**src/rtl/dsp_pll_supervisor.sv**
```systemverilog
// PLL reset sequencer and health monitor: lock wait with timeout/retry, then DSP clock frequency check.
// Frequency check present only when DSP_PLL_FREQ_CHECK_EN is defined; otherwise SETTLE goes straight to RUN.
module dsp_pll_supervisor #(
  parameter int PLL_RST_CYCLES = 16,
  parameter int LOCK_TIMEOUT   = 270000,
  parameter int SETTLE_CYCLES  = 2700,
  parameter int GATE_CYCLES    = 27000,
  parameter int CNT_MIN        = 94,
  parameter int CNT_MAX        = 97,
  parameter int MAX_RETRY      = 7
) (
  input  logic       clk,
  input  logic       reset,
  input  logic       pll_lock,
  input  logic       dsp_tog,
  output logic       pll_reset,
  output logic       dsp_reset,
  output logic       ready,
  output logic       fault,
  output logic [3:0] retry_cnt,
  output logic [7:0] meas_cnt
);

  typedef enum logic [2:0] {
    S_PLL_RST, S_WAIT_LOCK, S_SETTLE, S_MEASURE, S_RUN, S_FAULT
  } state_t;

  state_t      r_state;
  state_t      w_nxt;
  logic [18:0] r_cnt;
  logic [1:0]  r_lock_sync;
  logic        w_lock;
  logic        w_cnt_clr;
  logic        w_fail;
  logic        w_win_end;
  logic        w_in_range;
  logic [3:0]  w_retry_inc;

  function automatic logic [3:0] sat_inc4(input logic [3:0] v);
    return (v == 4'hF) ? v : v + 4'd1;
  endfunction

  assign w_lock = r_lock_sync[1];

`ifdef DSP_PLL_FREQ_CHECK_EN
  localparam state_t AFTER_SETTLE = S_MEASURE;

  logic [2:0] r_tog_sync;
  logic [7:0] r_edge_cnt;
  logic [7:0] r_meas;
  logic       w_edge;
  logic       w_gating;
  logic [7:0] w_win_cnt;

  function automatic logic [7:0] sat_add8(input logic [7:0] v, input logic e);
    return (v == 8'hFF) ? v : v + {7'd0, e};
  endfunction

  assign w_edge     = r_tog_sync[2] ^ r_tog_sync[1];
  assign w_gating   = (r_state == S_MEASURE) || (r_state == S_RUN);
  assign w_win_end  = w_gating && (r_cnt == 19'(GATE_CYCLES - 1));
  // An edge on the closing cycle belongs to the closing window.
  assign w_win_cnt  = sat_add8(r_edge_cnt, w_edge);
  assign w_in_range = (w_win_cnt >= 8'(CNT_MIN)) && (w_win_cnt <= 8'(CNT_MAX));
  assign meas_cnt   = r_meas;

  always_ff @(posedge clk) begin
    r_tog_sync <= {r_tog_sync[1:0], dsp_tog};
    if (!w_gating || w_win_end) r_edge_cnt <= 8'd0;
    else                        r_edge_cnt <= w_win_cnt;
    if (reset)          r_meas <= 8'd0;
    else if (w_win_end) r_meas <= w_win_cnt;
  end
`else
  localparam state_t AFTER_SETTLE = S_RUN;

  logic w_unused;
  assign w_unused   = ^{dsp_tog, 32'(GATE_CYCLES), 32'(CNT_MIN), 32'(CNT_MAX)};
  assign w_win_end  = 1'b0;
  assign w_in_range = 1'b1;
  assign meas_cnt   = 8'd0;
`endif

  always_comb begin
    w_nxt     = r_state;
    w_cnt_clr = 1'b0;
    w_fail    = 1'b0;
    case (r_state)
      S_PLL_RST:
        if (r_cnt == 19'(PLL_RST_CYCLES - 1)) w_nxt = S_WAIT_LOCK;
      S_WAIT_LOCK:
        if (w_lock) w_nxt = S_SETTLE;
        else if (r_cnt == 19'(LOCK_TIMEOUT - 1)) w_fail = 1'b1;
      S_SETTLE:
        if (!w_lock) w_cnt_clr = 1'b1;
        else if (r_cnt == 19'(SETTLE_CYCLES - 1)) w_nxt = AFTER_SETTLE;
      S_MEASURE:
        if (!w_lock) w_fail = 1'b1;
        else if (w_win_end) begin
          if (w_in_range) w_nxt = S_RUN;
          else            w_fail = 1'b1;
        end
      S_RUN:
        if (!w_lock) w_fail = 1'b1;
        else if (w_win_end) begin
          if (w_in_range) w_cnt_clr = 1'b1;
          else            w_fail = 1'b1;
        end
      S_FAULT: ;
      default: w_nxt = S_PLL_RST;
    endcase
    w_retry_inc = sat_inc4(retry_cnt);
    if (w_fail) w_nxt = (w_retry_inc >= 4'(MAX_RETRY)) ? S_FAULT : S_PLL_RST;
  end

  // Outputs are decoded from the next state so they move on the same edge as the state.
  always_ff @(posedge clk) begin
    if (reset) begin
      r_state     <= S_PLL_RST;
      r_cnt       <= 19'd0;
      r_lock_sync <= 2'b00;
      pll_reset   <= 1'b1;
      dsp_reset   <= 1'b1;
      ready       <= 1'b0;
      fault       <= 1'b0;
      retry_cnt   <= 4'd0;
    end else begin
      r_lock_sync <= {r_lock_sync[0], pll_lock};
      r_state     <= w_nxt;
      if ((w_nxt != r_state) || w_cnt_clr) r_cnt <= 19'd0;
      else if (r_state != S_FAULT)         r_cnt <= r_cnt + 19'd1;
      if (w_fail)                                   retry_cnt <= w_retry_inc;
      else if ((w_nxt == S_RUN) && (r_state != S_RUN)) retry_cnt <= 4'd0;
      pll_reset <= (w_nxt == S_PLL_RST) || (w_nxt == S_FAULT);
      dsp_reset <= (w_nxt != S_RUN);
      ready     <= (w_nxt == S_RUN);
      fault     <= (w_nxt == S_FAULT);
    end
  end

endmodule
```
**config.mk**
```make
export PLATFORM = asap7
export DESIGN_NAME = dsp_pll_supervisor
export DESIGN_NICKNAME = d
export VERILOG_FILES = /design/src/rtl/dsp_pll_supervisor.sv
export SDC_FILE = /design/constraint.sdc
export NUM_CORES = 1
export LEC_CHECK = 0
export BUFFER_PORTS_ARGS = -buffer_cell BUFx2_ASAP7_75t_R
export CORE_MARGIN = 1.5
export CORE_UTILIZATION = 53
export CORNER = BC
export DETAILED_ROUTE_END_ITERATION = 7
export PLACE_DENSITY = 0.89
export SLEW_MARGIN = 20
export SYNTH_ARGS = -nofsm -noshare
export SYNTH_HDL_FRONTEND = slang
export SYNTH_SLANG_ARGS = --single-unit
```
**constraint.sdc**
```tcl
# times in ps, capacitances in fF
create_clock -name clk -period 230 [get_ports clk]
set_input_delay 69 -clock clk [delete_from_list [all_inputs] [get_ports clk]]
set_output_delay 69 -clock clk [all_outputs]
set_load 1 [all_outputs]
```
Yosys cells after proc, flatten, opt, wreduce, memory -nomap -nowiden

Index checks and enable logic that the tools add are counted.

Flip-flop bits (word level): 32
Bits in latches: 0
Memory bits (writable): 0
Memory bits (read-only): 0
Input port bits: 4
Output and inout bits: 16
Logic and storage cells: 50
Memories kept: 0

Add/sub/neg operators: 2
Multipliers: 0
Div/mod/pow operators: 0
$lt $le $gt $ge: 1
Eq/ne operators: 15
Shifts and indexed selects: 0
Muxes and demuxes: 15
Bitwise operators: 0
Reduce and logical (&&, ||, !) cells: 9

Operators with widths:

| kind                                                                                | count |
|---|---|
| 19-bit by 1-bit adder with 19-bit output, second input constant                     | 1 |
| 19-bit by 12-bit equality test with 1-bit output, second input constant             | 1 |
| 19-bit equality test, second input constant                                         | 1 |
| 19-bit by 4-bit equality test with 1-bit output, second input constant              | 1 |
| 3-bit 2-to-1 mux                                                                    | 6 |
| 3-bit equality test, second input constant                                          | 4 |
| 4-bit 2-to-1 mux                                                                    | 3 |
| 3-bit one-hot mux with 4 select lines                                               | 1 |
| 3-bit inequality test, second input constant                                        | 3 |
| 3-bit by 2-bit equality test with 1-bit output, second input constant               | 2 |
| 3-bit zero test                                                                     | 2 |
| 4-bit by 1-bit adder with 4-bit output, second input constant                       | 1 |
| 4-bit equality test, second input constant                                          | 1 |
| 4-bit by 3-bit greater-or-equal comparator with 1-bit output, second input constant | 1 |
| 1-bit 2-to-1 mux                                                                    | 4 |
| 2-bit OR reduction                                                                  | 2 |
| 3-bit by 1-bit equality test with 1-bit output, second input constant               | 1 |
| 3-bit inequality test                                                               | 1 |
| 3-bit OR reduction                                                                  | 1 |
| 1-bit logical OR                                                                    | 2 |
| 1-bit one-hot mux with 2 select lines                                               | 1 |
| 2-bit nonzero test                                                                  | 1 |
| 1-bit logical AND                                                                   | 1 |

Logic depth before layout (Yosys ltp)

Gate-level depths: netlist of run 1.

Depth in word-level cells: 9
Gate-level depth with buffers: 8

Worst setup path after synthesis of run 1

Ideal clock, no wire load.

Kind: reg2reg
Start point: register r_cnt[14]
End point: register r_cnt[18]
Library setup time: 14.9 ps
Data arrival time: 229.4 ps
Data required time: 215.1 ps
Setup slack: -14.3 ps
Cell stages (with the launch flop): 8
Path buffers: 1
Period minus slack after synthesis: 244.3 ps
Cell sequence: DFFHQNx1 -> AND5x1 -> AND5x1 -> AND3x1 -> OA21x2 -> OA31x2 -> BUFx6f -> AND5x1

Word-level cells in the longest chain between the ends: 8
Elaborated cells on any way between the ends: 15

RTL lines:

| element                                                                                        | line   | source |
|---|---|---|
| start, declared                                                                                | 30     | `logic [18:0] r_cnt;` |
| start signal, assigned                                                                         | 131    | `else if (r_state != S_FAULT) r_cnt <= r_cnt + 19'd1;` |
| 19-bit by 12-bit equality test with 1-bit output or 19-bit equality test (tied branches)       | 96, 93 |  |
| 3-bit 2-to-1 mux or 1-bit 2-to-1 mux (tied branches)                                           | 96, 93 |  |
| 3-bit 2-to-1 mux or 1-bit 2-to-1 mux (tied branches)                                           | 95, 92 |  |
| 3-bit one-hot mux with 4 select lines or 1-bit one-hot mux with 2 select lines (tied branches) | 88     | `case (r_state)` |
| 3-bit 2-to-1 mux                                                                               | 113    | `if (w_fail) w_nxt = (w_retry_inc >= 4'(MAX_RETRY)) ? S_FAULT : S_PLL_RST;` |
| 3-bit inequality test                                                                          | 130    | `if ((w_nxt != r_state) \|\| w_cnt_clr) r_cnt <= 19'd0;` |
| 1-bit logical OR                                                                               | 130    |  |
| 2-bit OR reduction (no source line)                                                            | n/a    |  |

Parallel ways exist; a longest one is shown, timed or not.
A chain may end at the register's enable or synchronous reset.

Worst setup path after layout of run 1

Start point: register r_cnt[17]
End point: register r_cnt[0]

Word-level cells in the longest chain between the ends: 8
Elaborated cells on any way between the ends: 14

RTL lines:

| element                                                                                        | line |
|---|---|
| 19-bit by 12-bit equality test with 1-bit output or 19-bit equality test (tied branches)       | 96, 93 |
| 3-bit 2-to-1 mux or 1-bit 2-to-1 mux (tied branches)                                           | 96, 93 |
| 3-bit 2-to-1 mux or 1-bit 2-to-1 mux (tied branches)                                           | 95, 92 |
| 3-bit one-hot mux with 4 select lines or 1-bit one-hot mux with 2 select lines (tied branches) | 88 |
| 3-bit 2-to-1 mux (*)                                                                           | 113 |
| 3-bit inequality test (*)                                                                      | 130 |
| 1-bit logical OR (*)                                                                           | 130 |
| 2-bit OR reduction (no source line) (*)                                                        | n/a |

Mark *: on every way between the ends. The rest lies on a longest branch, timed or not.

==> flow_summary.toml, run 1 <==
[routing]
finalWirelength_um = 564
avgViaCountPerCell = 6.74
m3_length_um = 293
vias = 2196
final_antenna_net_count = 0
routed-wl-m4_um = 41
drtPass1Iterations = 2
wirelength_m2_um = 218
drc = 0
routedWlPerCell_um = 1.73
first_iter_violations = 39

[timing]
max_freq_mhz = 4300
final.period_utilization_pct = 101
clock_skew_ps = 2.91
rsz0062_at_grt = "yes"
postLayoutSetupSlackWorst_ps = -2.81
drv_slew = 0
setup_viol = 8
period_minus_slack_ps = 233
finalSetupTns_ps = -13.5
tightestPinTransition_ps = 56.0
relSlewSlack_pct = 82.5
hold_viol = 0

[layout]
seq_area_um2 = 9.35
insertedDiodeCount = 0
final_nets = 277
final_common_cell = "BUFx3"
syn_to_final_growth_pct = 31.2
fillers = 241
fin_cells = 326
drive_gt1_share_pct = 49.3
layout_common_cells = "BUFx3, DFFHQNx1, BUFx2"
multi_input_area_um2 = 18.0

[power]
p_sw_uw = 82.7
p_leak_uw = 0.0279
clkPwrFrac_pct = 33.4
vdd.ir_drop.worst_v = 0.00201
pwr-share-seq_pct = 59.7
internal-power_uw = 274
power_density_nw_per_um2 = 9690
switching_share_pct = 23.2
power_frac_comb_pct = 6.9

[placement]
hpwlAfterDp_um = 404
routabilityCongestion = 0.518
dp.cells = 309
numPortBuffers = 10

[job]
maxCapViolations = 0

[status]
run_status = "finished, violations left"
violations = "negative setup slack"

[floorplan]
row_count = 26
dieArea_um2 = 106
die_x_um = 10.3
die_y_um = 10.3
core_area_um2 = 50.8
num_io_pins = 20
initial_core_util_pct = 55.2

[grt]
grt_pass1_vias = 2015
grt_usage_pct = 6.21
grt_max_degree = 20
grt_pass1_wl_um = 880
overflow = 0

[worst_setup_path]
worstPathRequired_ps = 260
r2r_end = "r_cnt[0]$_SDFFE_PP0P_"
reg2reg_depth = 7
reg2reg_from = "r_cnt[17]$_SDFFE_PP0P_"
worstSetupEndpointType = "flip-flop"
cp-start-kind = "flip-flop"
r2r_setup_slack_ps = -3
cp_max_fo = 7
critPathKind = "flip-flop to flip-flop"
startpoint = "r_cnt[17]$_SDFFE_PP0P_"
crit_arrival_ps = 263
crit_end = "r_cnt[0]$_SDFFE_PP0P_"

[yosys]
syn_inst = 211
avgSynthCellArea_um2 = 0.133
synth_ff_type = "DFFHQNx1"
ys_seq_area_share_pct = 33.3
ys_warn_count = 1
syn-cell-area_um2 = 28.1
async_flop_share_pct = 0
ys_seq_elements = 32
yosys.cell_types.count = 35

[cts]
clock_sinks = 32
cts.hold.buffers_added = 0
cts.clk_slew.worst_paths_ps = 20
htreeDepth = 2
cts_buffer_depth = 2
cts_tree = "done"
numCtsBuffers = 5
cts_root_buffer = "BUFx2"
clk_latency_ps = 37

[min_path]
hp-class = "flip-flop to flip-flop"
state kept, by name, summed over array words and instances (netlist names):
signal / count
pll_reset: 1
r_state: 3
r_lock_sync: 2
dsp_reset: 1
r_cnt: 19
retry_cnt: 4
ready: 1
fault: 1
timing repair:
action | 4_1_cts | 5_1_grt
gates resized for setup | 1 | 6
gates cloned | 0 | 2
pin swaps | 3 | 10
setup endpoints to repair | 14 | 12
setup buffers | 5 | 3
how the worst min path moves through the flow:
stage,to,start,slack [ps],cells after the start
after floorplan,r_lock_sync[1]$_SDFF_PP0_,r_lock_sync[0]$_SDFF_PP0_,33,1
after global placement,r_lock_sync[1]$_SDFF_PP0_,r_lock_sync[0]$_SDFF_PP0_,34,1
after detailed placement,r_lock_sync[1]$_SDFF_PP0_,r_lock_sync[0]$_SDFF_PP0_,33,1
after CTS,r_lock_sync[1]$_SDFF_PP0_,r_lock_sync[0]$_SDFF_PP0_,34,1
after global routing,r_lock_sync[1]$_SDFF_PP0_,r_lock_sync[0]$_SDFF_PP0_,37,1
final,r_lock_sync[1]$_SDFF_PP0_,r_lock_sync[0]$_SDFF_PP0_,34,1
power by group through the flow:
| stage | logic, uW | registers (uW) | clock network (uW) |
|---|---|---|---|
| after floorplan | 19.6 | 221 | 0 |
| after global placement | 20.8 | 221 | 0 |
| after detailed placement | 21.1 | 221 | 0 |
| after CTS | 22.8 | 213 | 119 |
| after global routing | 25.6 | 213 | 126 |
| final | 24.8 | 213 | 119 |
area by class of cell:
type	count	share of cell area, %
multi-input cells	141	48.8
tie cells	8	0.950
repair buffers	68	16.8
flip-flops and latches	32	25.4
clock buffers	8	1.70
well taps	52	4.12
inverters	17	2.18
metal layers:
metal / part of all wire [%] / global-route usage, % / vias to the layer above
M7: 0 / 0 / -
M5: 2.1 / 1.69 / 0
M3: 52 / 13.3 / 114
M6: 0 / 0 / 0
M2: 39 / 12.8 / 1175
M4: 7.3 / 2.01 / 17
M1: - / - / 890
cell usage after synthesis (5+ instances only):
master | number | area, um2
DFFHQNx1 | 32 | 9.33
AND5x1 | 21 | 2.45
INVx1 | 15 | 0.656
XOR2x2 | 12 | 1.92
BUFx2 | 11 | 0.802
OR3x1 | 11 | 0.962
AND3x1 | 10 | 0.875
AND2x2 | 7 | 0.612
NOR2x1 | 7 | 0.612
OAI21x1 | 7 | 0.816
OR4x1 | 7 | 0.714
AO21x1 | 6 | 0.525
NAND2x1 | 6 | 0.525
OA21x2 | 6 | 0.612
NOR3x1 | 5 | 0.802
OA211x2 | 5 | 0.583
critical path, cell delays in order (launching register included):
cell      delay (ps)
DFFHQNx1          43
AND5x1            32
AND5x1            32
AND3x1            24
OA21x2            20
OA31x2            24
BUFx6f            17
AND5x2            30
per-stage QoR:
stage | setup slack (ps) | power [uW] | utilization (%) | hold WS [ps] | area [um2]
detailed placement | -7.06 | 242 | 68.2 | 33.1 | 34.7
global route | -5.78 | 364 | 72.5 | 36.5 | 36.8
floorplan | -11.5 | 240 | - | 32.8 | 29.7
global placement | -6.22 | 242 | 68.2 | 34.1 | 34.7
CTS | -0.131 | 355 | 70.4 | 34.5 | 35.8
finish | -2.81 | 357 | 72.5 | 34.4 | 36.8
cells by family after synthesis:
family | count (synthesis) | share of synthesized area [%]
AO/OA/AOI/OAI | 34 | 14.6
XOR/XNOR | 14 | 8.00
AND/OR/NAND/NOR | 93 | 34.6
buffers and inverters | 37 | 9.36
other | 1 | 0.156
flip-flops | 32 | 33.3
Power figures use the tool's default switching activity.
==> run 2: changes to the inputs <==
Settings changed: CORE_UTILIZATION 53 to 42, PLACE_DENSITY 0.89 to 0.76.
==> run 2 against run 1 <==
Net effect:
- the flow still finishes with violations (negative setup slack)
- combinational power down 13%
- cell count up 0.92%
- core utilization down 14 points
- critical path type unchanged
- critical endpoint is now r_cnt[10]$_SDFFE_PP0P_
- largest cell class unchanged
- largest power group unchanged
==> flow_summary.toml, run 2 (synthesis results as in run 1) <==
[status]
run_status = "finished, violations left"
violations = "negative setup slack"

[power]
power_density_nw_per_um2 = 9520
vdd.ir_drop.worst_v = 0.00270
p_leak_uw = 0.0279

[routing]
first_iter_violations = 49
vias = 2143
final_antenna_net_count = 0
drtPass1Iterations = 2
wirelength_m2_um = 247
routedWlPerCell_um = 1.74
avgViaCountPerCell = 6.51
routed-wl-m4_um = 28
m3_length_um = 285
drc = 0
finalWirelength_um = 571

[layout]
final_common_cell = "BUFx3"
layout_common_cells = "BUFx3, DFFHQNx1, BUFx2"
fillers = 322
insertedDiodeCount = 0
fin_cells = 329
top_register = "r_cnt"
seq_area_um2 = 9.37
multi_input_area_um2 = 18.9
syn_to_final_growth_pct = 33.8
drive_gt1_share_pct = 51.3
final_util_pct = 58.8
largestRegisters = "r_cnt x19, retry_cnt x4, r_state x3"
final_nets = 274
largest_register_ffs = 19

[cts]
cts_tree = "done"
clk_latency_ps = 38
cts_root_buffer = "BUFx2"
clock_sinks = 32
cts_buffer_depth = 2
cts.clk_slew.worst_paths_ps = 22
numCtsBuffers = 5
htreeDepth = 2

[floorplan]
die_x_um = 11.2
die_y_um = 11.2
core_area_um2 = 63.8
initial_core_util_pct = 43.9
dieArea_um2 = 125
row_count = 29
num_io_pins = 20

[timing]
clock_skew_ps = 3.05
rsz0062_at_grt = "yes"
setup_viol = 19
drv_slew = 0
relSlewSlack_pct = 82.1
period_minus_slack_ps = 235
max_freq_mhz = 4260
fin_hold_ws_ps = 33.7
postLayoutSetupSlackWorst_ps = -4.91
tightestPinTransition_ps = 57.2
final.period_utilization_pct = 102
hold_viol = 0

[worst_setup_path]
crit_end = "r_cnt[10]$_SDFFE_PP0P_"
cp_max_fo = 7
worstSetupEndpointType = "flip-flop"
crit_arrival_ps = 265
r2r_end = "r_cnt[10]$_SDFFE_PP0P_"
cp-start-kind = "flip-flop"
worstPathRequired_ps = 260
reg2reg_from = "r_cnt[17]$_SDFFE_PP0P_"
startpoint = "r_cnt[17]$_SDFFE_PP0P_"
reg2reg_depth = 7
r2r_setup_slack_ps = -5
critPathKind = "flip-flop to flip-flop"

[grt]
grt_pass1_wl_um = 930
grt_usage_pct = 5.78
overflow = 0
grt_pass1_vias = 2052
grt_max_degree = 20

[job]
maxCapViolations = 0

[placement]
hpwlAfterDp_um = 408
routabilityCongestion = 0.557
dp.cells = 315
numPortBuffers = 10
dp_slack_ps = -4.23

[min_path]
hp-class = "flip-flop to flip-flop"
run 2: timing repair:
item                                   CTS  global route
hold buffers                             0             0
gates resized for setup                  9             7
setup buffers                            3             2
endpoints found under the hold margin    0             0
setup endpoints to repair               11            22
pin swaps                                5            13
gates cloned                             1             0
run 2: report_power, final:
part           internal (uW)  switching [uW]  leakage [uW]
Sequential               211            2.74       0.00531
Clock                   50.6            71.5      0.000391
Combinational           10.4            11.3        0.0222
run 2: cell type report:
class,count,share of cell area (%)
Sequential cell,32,25.0
Timing Repair Buffer,65,15.5
Tap cell,58,4.51
Tie cell,8,0.932
Multi-Input combinational cell,141,50.2
Inverter,17,2.14
Clock buffer,8,1.67
run 2: through the flow:
stage	area [um2]	TNS, ps	power (uW)
floorplan	29.7	-110	240
global placement	34.7	-34.6	241
detailed placement	34.7	-36.3	241
CTS	36.6	-18.9	358
global route	37.5	-107	367
finish	37.5	-61.2	357
run 2: routing by layer:
metal | global-route usage (%) | share of wire [%] | vias up
M6 | 0 | 0 | 0
M7 | 0 | 0 | -
M1 | - | - | 884
M4 | 1.58 | 4.9 | 13
M5 | 1.43 | 1.8 | 0
M2 | 13.2 | 43 | 1171
M3 | 11.6 | 50 | 75
run 2: critical path, cell delays in order (launching register included):
cell	delay, ps
DFFHQNx1	43
AND5x1	32
AND5x1	34
AND3x1	25
OA21x2	20
OA31x2	26
BUFx6f	18
AND5x2	24
run 2: how the worst min path moves through the flow:
| stage | slack [ps] | to | depth (start not counted) | startpoint |
|---|---|---|---|---|
| 5_1_grt | 36 | r_lock_sync[1]$_SDFF_PP0_ | 1 | r_lock_sync[0]$_SDFF_PP0_ |
| 3_5_place_dp | 33 | r_lock_sync[1]$_SDFF_PP0_ | 1 | r_lock_sync[0]$_SDFF_PP0_ |
| 2_1_floorplan | 33 | r_lock_sync[1]$_SDFF_PP0_ | 1 | r_lock_sync[0]$_SDFF_PP0_ |
| 4_1_cts | 34 | r_lock_sync[1]$_SDFF_PP0_ | 1 | r_lock_sync[0]$_SDFF_PP0_ |
| 6_report | 34 | r_lock_sync[1]$_SDFF_PP0_ | 1 | r_lock_sync[0]$_SDFF_PP0_ |
| 3_3_place_gp | 33 | r_lock_sync[1]$_SDFF_PP0_ | 1 | r_lock_sync[0]$_SDFF_PP0_ |
==> run 3: changes to the inputs <==
Settings changed: SETUP_SLACK_MARGIN from default to 15.0.
==> run 3 against run 2 <==
Net effect:
- the run still ends with negative setup slack unresolved
- die area unchanged
- routed wire length up 5.4%
- largest cell class unchanged
- hold slack worse by 2.5 ps
- clock skew up 0.77 ps
- worst setup slack better by 4.3 ps
- sequential power about the same
- critical path depth unchanged
- fmax up 1.9%
- flip-flop and latch count unchanged
- register-to-register slack better by 4 ps
- sequential share of layout area down 0.20 points
- critical endpoint is now r_cnt[0]$_SDFFE_PP0P_
==> flow_summary.toml, run 3 (synthesis results as in run 1) <==
[status]
run_status = "finished, violations left"
violations = "negative setup slack"

[layout]
layout_common_cells = "BUFx3, DFFHQNx1, BUFx2"
drive_gt1_share_pct = 51.9
fillers = 311
largestRegisters = "r_cnt x19, retry_cnt x4, r_state x3"
fin_area_um2 = 37.8
insertedDiodeCount = 0
syn_to_final_growth_pct = 34.9
top_register = "r_cnt"
final_common_cell = "BUFx3"
final_nets = 286
largest_register_ffs = 19

[placement]
routabilityCongestion = 0.528
numPortBuffers = 10
place_area_um2 = 35.1
hpwlAfterDp_um = 443
dp_slack_ps = -1.10

[grt]
grt_pass1_vias = 2227
grt_usage_pct = 6.02
grt_max_degree = 20
overflow = 0
grt_pass1_wl_um = 980

[worst_setup_path]
r2r_end = "r_cnt[0]$_SDFFE_PP0P_"
r2r_setup_slack_ps = -0.6
crit_arrival_ps = 259
worstPathRequired_ps = 258
reg2reg_depth = 7
critPathMostFrequentCell = "AND5x1"
critPathKind = "flip-flop to flip-flop"
crit_path_top_delay_cell = "DFFHQNx1"
cpPeakStageDelay_ps = 41
reg2reg_from = "r_cnt[14]$_SDFFE_PP0P_"
crit_path_cell_trace = "AND5x1, AND5x1, AND3x1, OA21x2, OA31x2, BUFx6f, AND5x2"
cp_max_fo = 8
worstSetupEndpointType = "flip-flop"
cpLargestDelayFamily = "simple AND/OR/NAND/NOR gates"
cp-start-kind = "flip-flop"
cp_num_buf_inv = 1

[min_path]
hp-class = "flip-flop to flip-flop"
hp-start = "r_lock_sync[0]$_SDFF_PP0_"
hold_depth = 1
hold_end = "r_lock_sync[1]$_SDFF_PP0_"

[floorplan]
core_area_um2 = 63.8
die_x_um = 11.2
die_y_um = 11.2
dieArea_um2 = 125
num_io_pins = 20
initial_core_util_pct = 43.9
row_count = 29

[power]
vdd.ir_drop.worst_v = 0.00287
finalPower_uw = 374
p_leak_uw = 0.0297
power_density_nw_per_um2 = 9880

[timing]
max_freq_mhz = 4340
postLayoutSetupSlackWorst_ps = -0.565
fin_hold_ws_ps = 31.2
rsz0062_at_grt = "yes"
relSlewSlack_pct = 76.6
period_minus_slack_ps = 231
clock_skew_ps = 3.82
setup_viol = 3
drv_slew = 0
final.period_utilization_pct = 100
hold_viol = 0
tightestPinTransition_ps = 74.8

[routing]
final_antenna_net_count = 0
finalWirelength_um = 602
drtPass1Iterations = 4
avgViaCountPerCell = 6.67
routedWlPerCell_um = 1.77
drc = 0
first_iter_violations = 34
vias = 2276

[cts]
cts.hold.buffers_added = 0
clk_latency_ps = 37
cts_buffer_depth = 2
numCtsBuffers = 5
cts_tree = "done"
clock_sinks = 32
htreeDepth = 2
cts.clk_slew.worst_paths_ps = 22
cts_root_buffer = "BUFx2"

[job]
maxCapViolations = 0
-- run 3: changes by cell type in the layout (fill, tap and decap cells not counted), sizes merged --
cell  change
BUF      +12
-- run 3: worst max-delay path by stage --
| stage | start | slack (ps) | cells after the start | to |
|---|---|---|---|---|
| 4_1_cts | r_cnt[14]$_SDFFE_PP0P_ | 1 | 7 | r_cnt[2]$_SDFFE_PP0P_ |
| 5_1_grt | r_cnt[11]$_SDFFE_PP0P_ | -6 | 8 | r_cnt[0]$_SDFFE_PP0P_ |
| 6_report | r_cnt[14]$_SDFFE_PP0P_ | -0.6 | 7 | r_cnt[0]$_SDFFE_PP0P_ |
| 2_1_floorplan | r_cnt[14]$_SDFFE_PP0P_ | -11 | 7 | r_cnt[5]$_SDFFE_PP0P_ |
| 3_5_place_dp | r_state[0]$_SDFF_PP0_ | -1 | 7 | r_cnt[17]$_SDFFE_PP0P_ |
| 3_3_place_gp | r_cnt[9]$_SDFFE_PP0P_ | -0.08 | 7 | r_cnt[13]$_SDFFE_PP0P_ |
-- run 3: timing repair --
item	in CTS	in global routing
cloned	1	0
resized for setup	11	3
setup buffers	11	1
pin swaps	10	12
endpoints found under the setup margin	22	25
-- run 3: metal layers --
| metal | up-vias | routed length [um] | part of all wire, % | global-route usage, % |
|---|---|---|---|---|
| M5 | 0 | 17 | 2.8 | 1.53 |
| M6 | 0 | 0 | 0 | 0 |
| M1 | 908 | - | - | - |
| M3 | 108 | 308 | 51 | 13.1 |
| M4 | 22 | 46 | 7.6 | 1.84 |
| M2 | 1238 | 230 | 38 | 12.5 |
| M7 | - | 0 | 0 | 0 |
-- run 3: cell type report --
type                       count  area, um2  area share, %
clock buffer                   8      0.744           1.97
inverter                      17      0.816           2.16
multi-input combinational    141       17.9           47.2
sequential                    32       9.37           24.8
tap                           58       1.69           4.47
tie                            8      0.350          0.925
timing repair buffer          77       7.00           18.5
-- run 3: per-stage QoR --
step / instances / utilization (%) / setup TNS (ps)
finish: 341 / 59.3 / -1.51
global route: 341 / 59.3 / -68.2
CTS: 340 / 59.0 / 0
detailed placement: 320 / 55.0 / -5.09
global placement: 320 / 55.0 / -0.0971
floorplan: 218 / - / -106
-- run 3: power by group --
part,total [uW],internal (uW),switching (uW)
clock network,139,69.4,69.4
logic,22.2,10.9,11.2
registers,213,210,2.37
